This design was run with modified .lib files in place of the original ASAP7 PDK's. Gate delays, capacitances and power were changed (see the excerpt below), so these are not the results of the original ASAP7. The PDK's .lef, .gds and wire RC files are unchanged.

[src/rtl/hilo_mult_unit.sv]
// Sequential unsigned shift-add multiplier (MULTU) that owns the Hi/Lo register pair.
// One iteration per clock; Hi/Lo update only when the 32nd iteration completes.
module hilo_mult_unit #(
  parameter int unsigned WIDTH = 32,
  parameter logic [5:0]  MULTU = 6'b011001
) (
  input  logic             clk,
  input  logic             reset,
  input  logic [WIDTH-1:0] dataA,
  input  logic [WIDTH-1:0] dataB,
  input  logic [5:0]       Signal,
  input  logic             Start,
  output logic [WIDTH-1:0] HiOut,
  output logic [WIDTH-1:0] LoOut,
  output logic             Busy,
  output logic             Done
);

  localparam int unsigned CW = (WIDTH > 1) ? $clog2(WIDTH) : 1;

  typedef enum logic [1:0] {
    IDLE = 2'd0,
    RUN  = 2'd1,
    DONE = 2'd2
  } state_t;

  state_t             state_q, state_d;
  logic [2*WIDTH-1:0] p_q, p_next;
  logic [WIDTH-1:0]   m_q;
  logic [CW-1:0]      cnt_q;
  logic [WIDTH:0]     sum;
  logic               accept, last;

  assign accept = Start && (Signal == MULTU) && ((state_q == IDLE) || (state_q == DONE));
  assign last   = (state_q == RUN) && (cnt_q == CW'(WIDTH - 1));

  // Carry of the upper-half add is kept in sum[WIDTH] and shifted into P.
  always_comb begin
    sum    = {1'b0, p_q[2*WIDTH-1:WIDTH]} + (p_q[0] ? {1'b0, m_q} : '0);
    p_next = {sum, p_q[WIDTH-1:1]};
  end

  always_ff @(posedge clk or negedge reset) begin
    if (!reset) state_q <= IDLE;
    else        state_q <= state_d;
  end

  always_comb begin
    state_d = state_q;
    Busy    = 1'b0;
    Done    = 1'b0;
    case (state_q)
      IDLE: begin
        if (accept) state_d = RUN;
      end
      RUN: begin
        Busy = 1'b1;
        if (last) state_d = DONE;
      end
      DONE: begin
        Done    = 1'b1;
        state_d = accept ? RUN : IDLE;
      end
      default: state_d = IDLE;
    endcase
  end

  always_ff @(posedge clk or negedge reset) begin
    if (!reset) begin
      p_q   <= '0;
      m_q   <= '0;
      cnt_q <= '0;
      HiOut <= '0;
      LoOut <= '0;
    end else if (accept) begin
      p_q   <= {{WIDTH{1'b0}}, dataB};
      m_q   <= dataA;
      cnt_q <= '0;
    end else if (state_q == RUN) begin
      p_q   <= p_next;
      cnt_q <= cnt_q + CW'(1);
      if (last) begin
        HiOut <= p_next[2*WIDTH-1:WIDTH];
        LoOut <= p_next[WIDTH-1:0];
      end
    end
  end

endmodule

[config.mk]
export PLATFORM = asap7
export DESIGN_NAME = hilo_mult_unit
export DESIGN_NICKNAME = d
export VERILOG_FILES = /design/src/rtl/hilo_mult_unit.sv
export SDC_FILE = /design/constraint.sdc
export NUM_CORES = 1
export LEC_CHECK = 0
export BUFFER_PORTS_ARGS = -buffer_cell BUFx4_ASAP7_75t_R
export CORE_MARGIN = 1.5
export CORE_UTILIZATION = 55
export CORNER = TC
export CTS_BUF_LIST = BUFx16f_ASAP7_75t_R
export CTS_CLUSTER_SIZE = 40
export DETAILED_ROUTE_END_ITERATION = 16
export PLACE_DENSITY = 0.79
export SLEW_MARGIN = 20
export SYNTH_ARGS = -nofsm -noshare
export SYNTH_HDL_FRONTEND = slang
export SYNTH_SLANG_ARGS = --single-unit
export TC_NLDM_LIB_FILES = /design/modified/asap7sc7p5t_AO_RVT_TT_nldm_211120.lib /design/modified/asap7sc7p5t_INVBUF_RVT_TT_nldm_220122.lib /design/modified/asap7sc7p5t_OA_RVT_TT_nldm_211120.lib /design/modified/asap7sc7p5t_SIMPLE_RVT_TT_nldm_211120.lib /design/modified/asap7sc7p5t_SEQ_RVT_TT_nldm_220123.lib
[constraint.sdc]
# times in ps, capacitances in fF
create_clock -name clk -period 1310 [get_ports clk]
set_input_delay 131 -clock clk [delete_from_list [all_inputs] [get_ports clk]]
set_output_delay 131 -clock clk [all_outputs]
set_load 3 [all_outputs]
[asap7_excerpts/config.mk]
# Some lines of asap7/config.mk
# The design's config.mk overrides what is set with ?=.
export DONT_USE_CELLS          = *x1p*_ASAP7* *xp*_ASAP7*
export DONT_USE_CELLS          += SDF* ICG*
export IO_PLACER_H             ?= M4
export IO_PLACER_V             ?= M5
export MIN_ROUTING_LAYER       ?= M2
export MIN_CLK_ROUTING_LAYER   ?= M4
export MAX_ROUTING_LAYER       ?= M7
[asap7_excerpts/tech.lef]
# Some lines of asap7/lef/asap7_tech_1x_201209.lef
LAYER M1
  TYPE ROUTING ;
  DIRECTION VERTICAL ;
  PITCH 0.036 ;
  WIDTH 0.018 ;
END M1
LAYER M2
  TYPE ROUTING ;
  DIRECTION HORIZONTAL ;
  WIDTH 0.018 ;
  PITCH 0.045 0.036 ;
END M2
LAYER M3
  TYPE ROUTING ;
  DIRECTION VERTICAL ;
  PITCH 0.036 ;
  WIDTH 0.018 ;
END M3
LAYER M4
  TYPE ROUTING ;
  DIRECTION HORIZONTAL ;
  PITCH 0.048 ;
  WIDTH 0.024 ;
END M4
LAYER M5
  TYPE ROUTING ;
  DIRECTION VERTICAL ;
  PITCH 0.048 ;
  WIDTH 0.024 ;
END M5
LAYER M6
  TYPE ROUTING ;
  DIRECTION HORIZONTAL ;
  PITCH 0.064 ;
  WIDTH 0.032 ;
END M6
LAYER M7
  TYPE ROUTING ;
  DIRECTION VERTICAL ;
  PITCH 0.064 ;
  WIDTH 0.032 ;
  TYPE ROUTING ;
  DIRECTION VERTICAL ;
END M7
# Some lines of asap7/lef/asap7sc7p5t_28_R_1x_220121a.lef
SITE asap7sc7p5t
  CLASS CORE ;
  SIZE 0.054 BY 0.270 ;
END asap7sc7p5t
[asap7_excerpts/setRC.tcl]
# Some lines of asap7/setRC.tcl
# kohm/um and fF/um, for estimates until the routed wires are extracted.
set_layer_rc -layer M2 -resistance 4.62311E-02 -capacitance 1.84542E-01
set_layer_rc -layer M3 -resistance 3.63251E-02 -capacitance 1.53955E-01
set_layer_rc -layer M4 -resistance 2.03083E-02 -capacitance 1.89434E-01
set_layer_rc -layer M5 -resistance 1.93005E-02 -capacitance 1.71593E-01
set_layer_rc -layer M6 -resistance 1.18619E-02 -capacitance 1.76146E-01
set_layer_rc -layer M7 -resistance 1.25311E-02 -capacitance 1.47030E-01
set_wire_rc -signal -resistance 3.23151E-02 -capacitance 1.73323E-01
set_wire_rc -clock -resistance 5.13971E-02 -capacitance 1.44549E-01
[asap7_excerpts/modified/cells.lib]
/* Modified .lib (not the original ASAP7 values) */
/* Excerpt of the modified library that the flow read. Cells: for some kinds of gate, the type with
   the most total area after synthesis. Some cells of the worst setup path after layout are
   included. Some of that path's arcs have their delay table, with only the index points near the
   path's slews and loads. Where several tables fit an arc's edges, the slowest sets its delay;
   tables that set no delay on this path are left out. The other tables are samples, cut to their
   first index points. Units and nominal conditions, the same in each file, are given once. Other
   cells, attributes and tables are omitted. */
/* /design/modified/asap7sc7p5t_AO_RVT_TT_nldm_211120.lib (modified) */
library (asap7sc7p5t_AO_RVT_TT_nldm_211120) {
  delay_model : table_lookup;
  capacitive_load_unit (1,ff);
  leakage_power_unit : "1pW";
  time_unit : "1ps";
  voltage_unit : "1V";
  nom_voltage : 0.7;
  lu_table_template (delay_template_7x7_x1) {
    variable_1 : input_net_transition;
    variable_2 : total_output_net_capacitance;
  }
  power_lut_template (power_template_7x7_x1) {
    variable_1 : input_transition_time;
    variable_2 : total_output_net_capacitance;
  }
  cell (AO21x1_ASAP7_75t_R) {
    area : 0.08748;
    leakage_power () {
      value : 124.973;
    }
    pin (Y) {
      direction : output;
      function : "(A1 * A2) + (B)";
      internal_power () {
        related_pin : "B";
        when : "(!A1 * !A2)";
        rise_power (power_template_7x7_x1) {
          index_1 ("5, 10, 20");
          index_2 ("0.72, 1.44");
          values ( \
            "0.0859112, 0.0893571", \
            "0.0823752, 0.0856264", \
            "0.0789106, 0.0816507" \
          );
        }
      }
    }
    pin (A1) {
      direction : input;
      capacitance : 0.45038;
      rise_capacitance : 0.45038;
      fall_capacitance : 0.443458;
    }
    pin (A2) {
      direction : input;
      capacitance : 0.461716;
      rise_capacitance : 0.461716;
      fall_capacitance : 0.461384;
    }
    pin (B) {
      direction : input;
      capacitance : 0.462297;
      rise_capacitance : 0.457253;
      fall_capacitance : 0.462297;
    }
  }
  cell (AOI211x1_ASAP7_75t_R) {
    area : 0.17496;
    pin (Y) {
      direction : output;
      function : "(!A1 * !B * !C) + (!A2 * !B * !C)";
      timing () {
        related_pin : "B";
        timing_sense : negative_unate;
        timing_type : combinational;
        when : "(!A1 * A2 * !C)";
        cell_rise (delay_template_7x7_x1) {
          index_1 ("10, 20, 40, 80");
          index_2 ("1.44, 2.88, 5.76");
          values ( \
            "29.928, 43.5722, 70.6346", \
            "34.0352, 47.6789, 74.7108", \
            "41.0954, 55.8757, 83.0605", \
            "51.2709, 69.0442, 99.3886" \
          );
        }
      }
    }
    pin (A1) {
      direction : input;
      capacitance : 0.665295;
      rise_capacitance : 0.658822;
      fall_capacitance : 0.665295;
    }
    pin (A2) {
      direction : input;
      capacitance : 0.733097;
      rise_capacitance : 0.720312;
      fall_capacitance : 0.733097;
    }
    pin (B) {
      direction : input;
      capacitance : 0.713344;
      rise_capacitance : 0.70224;
      fall_capacitance : 0.713344;
    }
    pin (C) {
      direction : input;
      capacitance : 0.780994;
      rise_capacitance : 0.780994;
      fall_capacitance : 0.780443;
    }
  }
}
/* /design/modified/asap7sc7p5t_INVBUF_RVT_TT_nldm_220122.lib (modified) */
library (asap7sc7p5t_INVBUF_RVT_TT_nldm_211120) {
  lu_table_template (delay_template_7x7_x1) {
    variable_1 : input_net_transition;
    variable_2 : total_output_net_capacitance;
  }
  cell (BUFx2_ASAP7_75t_R) {
    area : 0.0729;
    leakage_power () {
      value : 113.234;
    }
    pin (Y) {
      direction : output;
      function : "A";
    }
    pin (A) {
      direction : input;
      capacitance : 0.667849;
      rise_capacitance : 0.667849;
      fall_capacitance : 0.667787;
    }
  }
  cell (BUFx3_ASAP7_75t_R) {
    area : 0.08748;
    pin (Y) {
      direction : output;
      function : "A";
      timing () {
        related_pin : "A";
        timing_sense : positive_unate;
        timing_type : combinational;
        cell_rise (delay_template_7x7_x1) {
          index_1 ("20, 40");
          index_2 ("23.04, 46.08, 92.16");
          values ( \
            "77.1976, 124.233, 218.093", \
            "85.5912, 132.402, 226.309" \
          );
        }
      }
    }
    pin (A) {
      direction : input;
      capacitance : 0.786987;
      rise_capacitance : 0.786987;
      fall_capacitance : 0.786957;
    }
  }
  cell (INVx1_ASAP7_75t_R) {
    area : 0.04374;
    leakage_power () {
      value : 40.927;
    }
    pin (Y) {
      direction : output;
      function : "!A";
      timing () {
        related_pin : "A";
        timing_sense : negative_unate;
        timing_type : combinational;
        cell_fall (delay_template_7x7_x1) {
          index_1 ("80, 160, 320");
          index_2 ("11.52, 23.04");
          values ( \
            "74.8398, 115.674", \
            "101.342, 147.94", \
            "137.146, 200.671" \
          );
        }
      }
    }
    pin (A) {
      direction : input;
      capacitance : 0.619928;
      rise_capacitance : 0.619928;
      fall_capacitance : 0.619647;
    }
  }
}
/* /design/modified/asap7sc7p5t_OA_RVT_TT_nldm_211120.lib (modified) */
library (asap7sc7p5t_OA_RVT_TT_nldm_211120) {
  lu_table_template (delay_template_7x7_x1) {
    variable_1 : input_net_transition;
    variable_2 : total_output_net_capacitance;
  }
  cell (OA21x2_ASAP7_75t_R) {
    area : 0.10206;
    leakage_power () {
      value : 145.814;
    }
    pin (Y) {
      direction : output;
      function : "(A1 * B) + (A2 * B)";
    }
    pin (A1) {
      direction : input;
      capacitance : 0.571325;
      rise_capacitance : 0.563559;
      fall_capacitance : 0.571325;
    }
    pin (A2) {
      direction : input;
      capacitance : 0.602438;
      rise_capacitance : 0.601442;
      fall_capacitance : 0.602438;
    }
    pin (B) {
      direction : input;
      capacitance : 0.589834;
      rise_capacitance : 0.589834;
      fall_capacitance : 0.582064;
    }
  }
  cell (OAI21x1_ASAP7_75t_R) {
    area : 0.11664;
    pin (Y) {
      direction : output;
      function : "(!A1 * !A2) + (!B)";
      timing () {
        related_pin : "A1";
        timing_sense : negative_unate;
        timing_type : combinational;
        cell_fall (delay_template_7x7_x1) {
          index_1 ("80, 160");
          index_2 ("0.72, 1.44");
          values ( \
            "17.2307, 21.6022", \
            "21.2447, 27.3094" \
          );
        }
      }
    }
    pin (A1) {
      direction : input;
      capacitance : 1.14577;
      rise_capacitance : 1.14577;
      fall_capacitance : 1.12996;
    }
    pin (A2) {
      direction : input;
      capacitance : 0.981072;
      rise_capacitance : 0.981072;
      fall_capacitance : 0.980995;
    }
    pin (B) {
      direction : input;
      capacitance : 1.28821;
      rise_capacitance : 1.28601;
      fall_capacitance : 1.28821;
    }
  }
}
/* /design/modified/asap7sc7p5t_SIMPLE_RVT_TT_nldm_211120.lib (modified) */
library (asap7sc7p5t_SIMPLE_RVT_TT_nldm_211120) {
  lu_table_template (delay_template_7x7_x1) {
    variable_1 : input_net_transition;
    variable_2 : total_output_net_capacitance;
  }
  power_lut_template (power_template_7x7_x1) {
    variable_1 : input_transition_time;
    variable_2 : total_output_net_capacitance;
  }
  cell (AND2x2_ASAP7_75t_R) {
    area : 0.08748;
    leakage_power () {
      value : 139.301;
    }
    pin (Y) {
      direction : output;
      function : "(A * B)";
      timing () {
        related_pin : "A";
        timing_sense : positive_unate;
        timing_type : combinational;
        cell_rise (delay_template_7x7_x1) {
          index_1 ("5, 10, 20");
          index_2 ("1.44, 2.88");
          values ( \
            "18.8367, 22.3102", \
            "20.0109, 23.4739", \
            "22.2488, 25.7058" \
          );
        }
      }
    }
    pin (A) {
      direction : input;
      capacitance : 0.560658;
      rise_capacitance : 0.560658;
      fall_capacitance : 0.545319;
    }
    pin (B) {
      direction : input;
      capacitance : 0.610534;
      rise_capacitance : 0.610189;
      fall_capacitance : 0.610534;
    }
  }
  cell (MAJx2_ASAP7_75t_R) {
    area : 0.13122;
    leakage_power () {
      value : 232.036;
    }
    pin (Y) {
      direction : output;
      function : "(A * B) + (A * C) + (B * C)";
      timing () {
        related_pin : "A";
        timing_sense : positive_unate;
        timing_type : combinational;
        cell_rise (delay_template_7x7_x1) {
          index_1 ("5, 10");
          index_2 ("1.44, 2.88, 5.76");
          values ( \
            "31.1833, 36.7167, 46.1119", \
            "33.306, 38.8284, 48.2232" \
          );
        }
      }
    }
    pin (A) {
      direction : input;
      capacitance : 0.567737;
      rise_capacitance : 0.567391;
      fall_capacitance : 0.567737;
    }
    pin (B) {
      direction : input;
      capacitance : 1.07132;
      rise_capacitance : 1.06283;
      fall_capacitance : 1.07132;
    }
    pin (C) {
      direction : input;
      capacitance : 0.91106;
      rise_capacitance : 0.91106;
      fall_capacitance : 0.910269;
    }
  }
  cell (NAND2x1_ASAP7_75t_R) {
    area : 0.08748;
    leakage_power () {
      value : 79.3749;
    }
    pin (Y) {
      direction : output;
      function : "(!A) + (!B)";
      timing () {
        related_pin : "A";
        timing_sense : negative_unate;
        timing_type : combinational;
        cell_rise (delay_template_7x7_x1) {
          index_1 ("5, 10");
          index_2 ("0.72, 1.44");
          values ( \
            "17.4335, 22.4134", \
            "20.3154, 25.4587" \
          );
        }
      }
    }
    pin (A) {
      direction : input;
      capacitance : 0.990183;
      rise_capacitance : 0.990183;
      fall_capacitance : 0.953971;
    }
    pin (B) {
      direction : input;
      capacitance : 0.990331;
      rise_capacitance : 0.988843;
      fall_capacitance : 0.990331;
    }
  }
  cell (NOR2x1_ASAP7_75t_R) {
    area : 0.08748;
    leakage_power () {
      value : 54.9821;
    }
    pin (Y) {
      direction : output;
      function : "(!A * !B)";
      timing () {
        related_pin : "A";
        timing_sense : negative_unate;
        timing_type : combinational;
        cell_rise (delay_template_7x7_x1) {
          index_1 ("5, 10, 20");
          index_2 ("0.72, 1.44");
          values ( \
            "13.1046, 17.066", \
            "15.2276, 19.2204", \
            "18.5984, 23.0413" \
          );
        }
      }
    }
    pin (A) {
      direction : input;
      capacitance : 0.991346;
      rise_capacitance : 0.954106;
      fall_capacitance : 0.991346;
    }
    pin (B) {
      direction : input;
      capacitance : 1.00701;
      rise_capacitance : 1.00701;
      fall_capacitance : 1.00456;
    }
  }
  cell (OR2x2_ASAP7_75t_R) {
    area : 0.08748;
    leakage_power () {
      value : 132.164;
    }
    pin (Y) {
      direction : output;
      function : "(A) + (B)";
      timing () {
        related_pin : "A";
        timing_sense : positive_unate;
        timing_type : combinational;
        cell_rise (delay_template_7x7_x1) {
          index_1 ("5, 10, 20");
          index_2 ("1.44, 2.88, 5.76");
          values ( \
            "20.3722, 24.0869, 30.7321", \
            "22.3147, 26.047, 32.6952", \
            "26.0224, 29.7065, 36.352" \
          );
        }
      }
    }
    pin (A) {
      direction : input;
      capacitance : 0.532053;
      rise_capacitance : 0.520231;
      fall_capacitance : 0.532053;
    }
    pin (B) {
      direction : input;
      capacitance : 0.546802;
      rise_capacitance : 0.546802;
      fall_capacitance : 0.545537;
    }
  }
  cell (TIEHIx1_ASAP7_75t_R) {
    area : 0.04374;
    leakage_power () {
      value : 0.640088;
    }
    pin (H) {
      direction : output;
      function : "1";
    }
  }
  cell (XNOR2x2_ASAP7_75t_R) {
    area : 0.16038;
    leakage_power () {
      value : 184.499;
    }
    pin (Y) {
      direction : output;
      function : "(A * B) + (!A * !B)";
      internal_power () {
        related_pin : "B";
        when : "!A";
        rise_power (power_template_7x7_x1) {
          index_1 ("5, 10, 20");
          index_2 ("1.44, 2.88, 5.76");
          values ( \
            "0.582732, 0.59206, 0.601225", \
            "0.578021, 0.586962, 0.595791", \
            "0.571083, 0.580024, 0.589356" \
          );
        }
      }
    }
    pin (A) {
      direction : input;
      capacitance : 1.08937;
      rise_capacitance : 1.0846;
      fall_capacitance : 1.08937;
    }
    pin (B) {
      direction : input;
      capacitance : 1.05319;
      rise_capacitance : 1.05319;
      fall_capacitance : 0.936062;
    }
  }
  cell (XOR2x2_ASAP7_75t_R) {
    area : 0.16038;
    pin (Y) {
      direction : output;
      function : "(A * !B) + (!A * B)";
      timing () {
        related_pin : "B";
        timing_sense : negative_unate;
        timing_type : combinational;
        when : "A";
        cell_rise (delay_template_7x7_x1) {
          index_1 ("10, 20, 40");
          index_2 ("1.44, 2.88");
          values ( \
            "41.4726, 46.0593", \
            "45.6647, 50.2507", \
            "52.775, 57.4406" \
          );
        }
      }
    }
    pin (A) {
      direction : input;
      capacitance : 1.03134;
      rise_capacitance : 0.939845;
      fall_capacitance : 1.03134;
    }
    pin (B) {
      direction : input;
      capacitance : 1.08867;
      rise_capacitance : 1.08867;
      fall_capacitance : 1.08006;
    }
  }
}
/* /design/modified/asap7sc7p5t_SEQ_RVT_TT_nldm_220123.lib (modified) */
library (asap7sc7p5t_SEQ_RVT_TT_nldm_220123) {
  lu_table_template (delay_template_7x7) {
    variable_1 : input_net_transition;
    variable_2 : total_output_net_capacitance;
  }
  power_lut_template (passive_power_template_7x1) {
    variable_1 : input_transition_time;
  }
  cell (DFFASRHQNx1_ASAP7_75t_R) {
    area : 0.37908;
    leakage_power () {
      value : 225.073;
    }
    pin (QN) {
      direction : output;
      function : "IQN";
      timing () {
        related_pin : "CLK";
        timing_sense : non_unate;
        timing_type : rising_edge;
        cell_rise (delay_template_7x7) {
          index_1 ("10, 20, 40");
          index_2 ("1.44, 2.88");
          values ( \
            "54.7039, 62.7266", \
            "57.8742, 65.8883", \
            "63.1036, 71.1279" \
          );
        }
      }
    }
    pin (CLK) {
      direction : input;
      capacitance : 0.578624;
      rise_capacitance : 0.578624;
      fall_capacitance : 0.57637;
      internal_power () {
        when : "(!D * !RESETN * !SETN * !QN)";
        rise_power (passive_power_template_7x1) {
          index_1 ("5, 10");
          values ( \
            "0.18958, 0.187517" \
          );
        }
      }
    }
    pin (D) {
      direction : input;
      capacitance : 0.702099;
      rise_capacitance : 0.702099;
      fall_capacitance : 0.698444;
    }
    pin (RESETN) {
      direction : input;
      capacitance : 0.924737;
      rise_capacitance : 0.924737;
      fall_capacitance : 0.921655;
    }
    pin (SETN) {
      direction : input;
      capacitance : 1.34931;
      rise_capacitance : 1.34655;
      fall_capacitance : 1.34931;
    }
    ff (IQN,IQNN) {
      clear : "!SETN";
      clocked_on : "CLK";
      next_state : "!D";
      preset : "!RESETN";
    }
  }
}
# results with the modified .lib
---- Use of the excerpt's cells after synthesis ----
instances and area
  cell type                      count  area of all instances (sq um)
  DFFASRHQNx1                    167    63.306
  AO21x1                         141    12.335
  XNOR2x2                        51     8.179
  INVx1                          147    6.430
  AND2x2                         72     6.299
  NOR2x1                         68     5.949
  OA21x2                         53     5.409
  BUFx2                          72     5.249
  OR2x2                          59     5.161
  XOR2x2                         28     4.491
  NAND2x1                        46     4.024
  OAI21x1                        24     2.799
  MAJx2                          19     2.493
  AOI211x1                       7      1.225
  BUFx3                          7      0.612
  TIEHIx1                        1      0.044
  types not in the excerpt (30)  278    36.742
  total                          1240   170.746

---- Slew, load and delay along the final worst setup path ----
With extracted wires. A load is pins plus wire; the timer also models wire resistance, so a delay can differ from the table's value at that load.
launch
  path type ............................... register -> register
  launch clock arrival .................... 110.2 ps
arcs
  cell type    pins     transitions  input wire delay (ps)  slew at the input (ps)  fanout  load (fF)  cell delay (ps)  output arrival (ps)
  DFFASRHQNx1  CLK->QN  rise->rise   0.0                    26.5                    2       1.67       60.8             171.0
  BUFx3        A->Y     rise->rise   0.1                    26.8                    41      36.68      94.9             266.1
  INVx1        A->Y     rise->fall   17.4                   196.5                   20      15.32      124.3            407.8
  AO32x1       B2->Y    fall->fall   0.8                    163.6                   1       0.89       107.8            516.4
  AOI211x1     B->Y     fall->rise   0.1                    26.5                    3       3.64       57.4             573.9
  OAI21x1      A1->Y    rise->fall   0.3                    120.7                   2       1.19       22.7             596.8
  AO22x1       A1->Y    fall->fall   0.1                    27.8                    4       3.97       70.9             667.8
  AO31x2       A1->Y    fall->fall   0.2                    58.7                    1       1.13       44.6             712.5
  XOR2x2       B->Y     fall->rise   0.1                    14.6                    2       1.01       42.0             754.6
  AO32x1       A3->Y    rise->rise   0.1                    13.2                    1       0.93       41.6             796.3
end of the path
  arrival time ............................ 796.4 ps
  data required time ...................... 1395.8 ps
  path slack .............................. 599.3 ps

# results with the modified .lib
==> results.md <==
- Clock net sink count: around 170
- Detailed-routing wirelength on M2: between 1000 and 1500 microns
- Clock buffer depth: 2
- Placeable core area: approximately 300 sq um
- IO Port Bufs: around 140
- Number of buffers added by the clock tree synthesis step: 17
- Kind of end point of the critical path: register
- Routed length on M3: approximately 1900 microns
- Proportion of layout cells with a drive suffix above 1: 0.359
- Sequential fraction of the synthesis area: 0.371
- Endpoint of the lowest-slack register-to-register path: p_q[51]
- Commonest cells post-synth: DFFASRHQNx1_ASAP7_75t_R (167), INVx1_ASAP7_75t_R (147), AO21x1_ASAP7_75t_R (141), AND2x2_ASAP7_75t_R (72), BUFx2_ASAP7_75t_R (72)
- Post-CTS Setup Bufs: 0
- Antenna diodes: 0
- Setup_tns: 0 ps
- Via count of the first global-routing pass: roughly 11000
- Area leader, netlist: DFFASRHQNx1_ASAP7_75t_R
- Average wire per cell in the routed design: 2.35 microns
- Area grow syn2layout: 16.6%
- Stage delay of the slowest cell on the critical path: 124 ps
- Arrival time worst endpoint: 796 ps
- Post-Synthesis Mean Instance Area: between 0.1 and 0.15 sq um
- Crit path kind: register to register
- Reg-to-Reg Start: p_q[0]
- Register-to-register setup slack: 599 ps
- Cell count after synthesis: between 1000 and 1500
- Global-route wire length before repair: between 5000 and 6000 microns
- Static leakage power: approximately 130 nW
- Via density per instance: between 7 and 8
- Number of distinct library cell variants in the gate-level netlist after synthesis: 46
- Sequential cell area: ~63 sq um
- CTS tree: done
- Detailed Routing Iterations Pass 1: 4
- Peak supply drop: approximately 2.4 mV
- Top achievable clock speed: between 1 and 1.5 GHz
- Min Tclk post-route: just over 700 ps
- Post-route DRC: 0
- Die H: between 20 and 25 microns
- Slew at the pin closest to its max-slew limit: roughly 240 ps
- Via total after detailed routing: approximately 13000
- Final nets: 1568
- Top area cells in the synthesized netlist: DFFASRHQNx1_ASAP7_75t_R (37%), AO21x1_ASAP7_75t_R (7.2%), XNOR2x2_ASAP7_75t_R (4.8%)
- H-tree depth reported by CTS: 4
- Number of flip-flops and latches in the synthesized netlist: ~170
- Hold-fix buffers at CTS: 0
- Clock latency on the worst-skew pair: 112 ps
- Number of filler cells placed in the layout: 1583
- Slew Limit Headroom: 0.262
- Slowest-stage cell, CP: INVx1_ASAP7_75t_R
- Result of the run: finished, final reports clean
- Sum of routed wire length over all layers: slightly below 4000 microns
- Die Footprint: 425 sq um
- M4 wire len: roughly 430 microns
- Most used cell, CP: AO32x1_ASAP7_75t_R
- Endpoint required time on the critical path: 1396 ps
- Violation count after the first detailed-route iteration: just under 400
- Number of nets with antenna violations after detailed routing: 0
- Clock-pin slew on the worst setup and hold paths: about 27 ps
- Worst Setup Start Kind: register
- Sum of overflow across all layers after global routing: 0
- Crit Path Max Fanout: 41
- Proportion of synthesized flip-flops having asynchronous set or reset: 1.00
- Tightest Hold Check Type: input port to async pin
- Starting utilization of the core area: 0.561
- Proportion of netlist area held by the largest area contributor: 0.371
- Post-Layout Inst Area: 199 sq um
- Hold violation total from the final report: 0
- Sum of net half-perimeters after detailed placement: roughly 2800 microns
- Clock root cell: BUFx16f_ASAP7_75t_R
- Placed Instance Area: about 190 sq um
- Worst Clk Skew: ~14 ps
- RSZ-0062 raised after global routing: false
- Final number of setup-violating endpoints: 0
- FP Rows: 64
- Multi-input gate area: 94.1 sq um
- Area of the mapped netlist: about 170 sq um
- Number of warnings reported in the yosys synthesis log: 1
- Final period utilization: 0.542
- Most used flip-flop cell after synthesis: DFFASRHQNx1_ASAP7_75t_R
- Horizontal die dimension: 20.6 microns
- Routability-driven placement congestion ratio: between 0.6 and 0.7
- CTS resizes: 0
- Overall Global Routing Usage: 0.108
- Cells traversed along the worst timing path: BUFx3 -> INVx1 -> AO32x1 -> AOI211x1 -> OAI21x1 -> AO22x1 -> AO31x2 -> XOR2x2 -> AO32x1
- Pwr/cell area: between 5000 and 6000 mW/mm^2
- Top-Level Pins: ~140
- Fin. max-slew vios: 0
- Pin count of the biggest net entering global routing: 62
- Number of max-cap violations: 0
- Depth of the most critical reg-to-reg path: 9
- Library cell with the highest instance count after synthesis: DFFASRHQNx1_ASAP7_75t_R
layout by cell type (no fill, tap or decap), types with 3 or more instances in the layout:
| master | n |
|---|---|
| AND2x2_ASAP7_75t_R | 72 |
| AND3x1_ASAP7_75t_R | 36 |
| AND4x1_ASAP7_75t_R | 18 |
| AO211x2_ASAP7_75t_R | 3 |
| AO21x1_ASAP7_75t_R | 141 |
| AO221x1_ASAP7_75t_R | 6 |
| AO22x1_ASAP7_75t_R | 8 |
| AO31x2_ASAP7_75t_R | 28 |
| AO32x1_ASAP7_75t_R | 41 |
| AOI211x1_ASAP7_75t_R | 7 |
| AOI21x1_ASAP7_75t_R | 23 |
| BUFx16f_ASAP7_75t_R | 17 |
| BUFx3_ASAP7_75t_R | 13 |
| BUFx4_ASAP7_75t_R | 137 |
| CKINVDCx5p33_ASAP7_75t_R | 3 |
| DFFASRHQNx1_ASAP7_75t_R | 167 |
| INVx1_ASAP7_75t_R | 146 |
| INVx3_ASAP7_75t_R | 4 |
| INVx8_ASAP7_75t_R | 3 |
| MAJx2_ASAP7_75t_R | 19 |
| NAND2x1_ASAP7_75t_R | 46 |
| NAND3x1_ASAP7_75t_R | 5 |
| NOR2x1_ASAP7_75t_R | 68 |
| NOR3x1_ASAP7_75t_R | 4 |
| OA211x2_ASAP7_75t_R | 26 |
| OA21x2_ASAP7_75t_R | 53 |
| OA22x2_ASAP7_75t_R | 3 |
| OA31x2_ASAP7_75t_R | 5 |
| OAI21x1_ASAP7_75t_R | 24 |
| OAI22x1_ASAP7_75t_R | 20 |
| OR2x2_ASAP7_75t_R | 59 |
| OR3x1_ASAP7_75t_R | 22 |
| OR4x1_ASAP7_75t_R | 8 |
| TIEHIx1_ASAP7_75t_R | 167 |
| XNOR2x2_ASAP7_75t_R | 51 |
| XOR2x2_ASAP7_75t_R | 28 |
critical path: cells and delay by family, from the launching register on:
kind	cells	cell delay [ps]
AOI/OAI and AO/OA	6	345
buffers and inverters	2	219
DFF	1	61
xor gates and xnor gates	1	42
layout make-up:
class	count	area share
Clock buffer	17	0.0274
Inverter	147	0.0324
Timing Repair Buffer	154	0.0800
Multi-Input combinational cell	840	0.472
Tie cell	167	0.0367
Clock inverter	15	0.0145
Sequential cell	167	0.318
Tap cell	128	0.0187
metrics by stage:
stage               cells  utilization  hold slack, ps  total power [mW]  setup WS (ps)
finish               1635        0.655            54.0              1.06            599
global route         1635        0.655            55.8              1.10            578
CTS                  1633        0.653            50.6              1.05            595
detailed placement   1601        0.626            70.0             0.837            620
global placement     1601        0.626            69.5             0.831            628
floorplan            1406            -            67.0             0.762            540
layer usage:
metal | part of all wire | vias to the layer above | global-route usage
M1 | - | 4590 | -
M2 | 0.36 | 6923 | 0.256
M3 | 0.48 | 894 | 0.210
M4 | 0.11 | 150 | 0.0249
M5 | 0.045 | 0 | 0.0361
M6 | 0 | 0 | 0
M7 | 0 | - | 0
power breakdown:
| group | total (mW) | switching (mW) | internal, mW |
|---|---|---|---|
| clock network | 0.215 | 0.0900 | 0.125 |
| logic | 0.638 | 0.322 | 0.315 |
| registers | 0.209 | 0.0645 | 0.145 |
registers in the layout, summed over array words and instances (netlist names):
register / flops
p_q: 64
HiOut: 32
LoOut: 32
m_q: 32
cnt_q: 5
state_q: 2
worst max path at each step:
stage,startpoint,end,slack [ps],cells after the start
floorplan,p_q[0],p_q[51],540,15
global placement,p_q[0],p_q[51],628,9
detailed placement,p_q[0],p_q[51],620,9
CTS,p_q[0],p_q[51],595,9
global route,p_q[0],p_q[51],578,9
finish,p_q[0],p_q[51],599,9
logic make-up after synthesis:
logic type	Yosys count	synth area share
other	1	0.000256
flip-flops	167	0.371
buffers and inverters	232	0.0780
AO/OA/AOI/OAI	397	0.277
XOR/XNOR	80	0.0752
adder cells (fa/ha/maj)	20	0.0158
AND/OR/NAND/NOR	343	0.183
No activity file was read; power rests on OpenSTA's default activity.
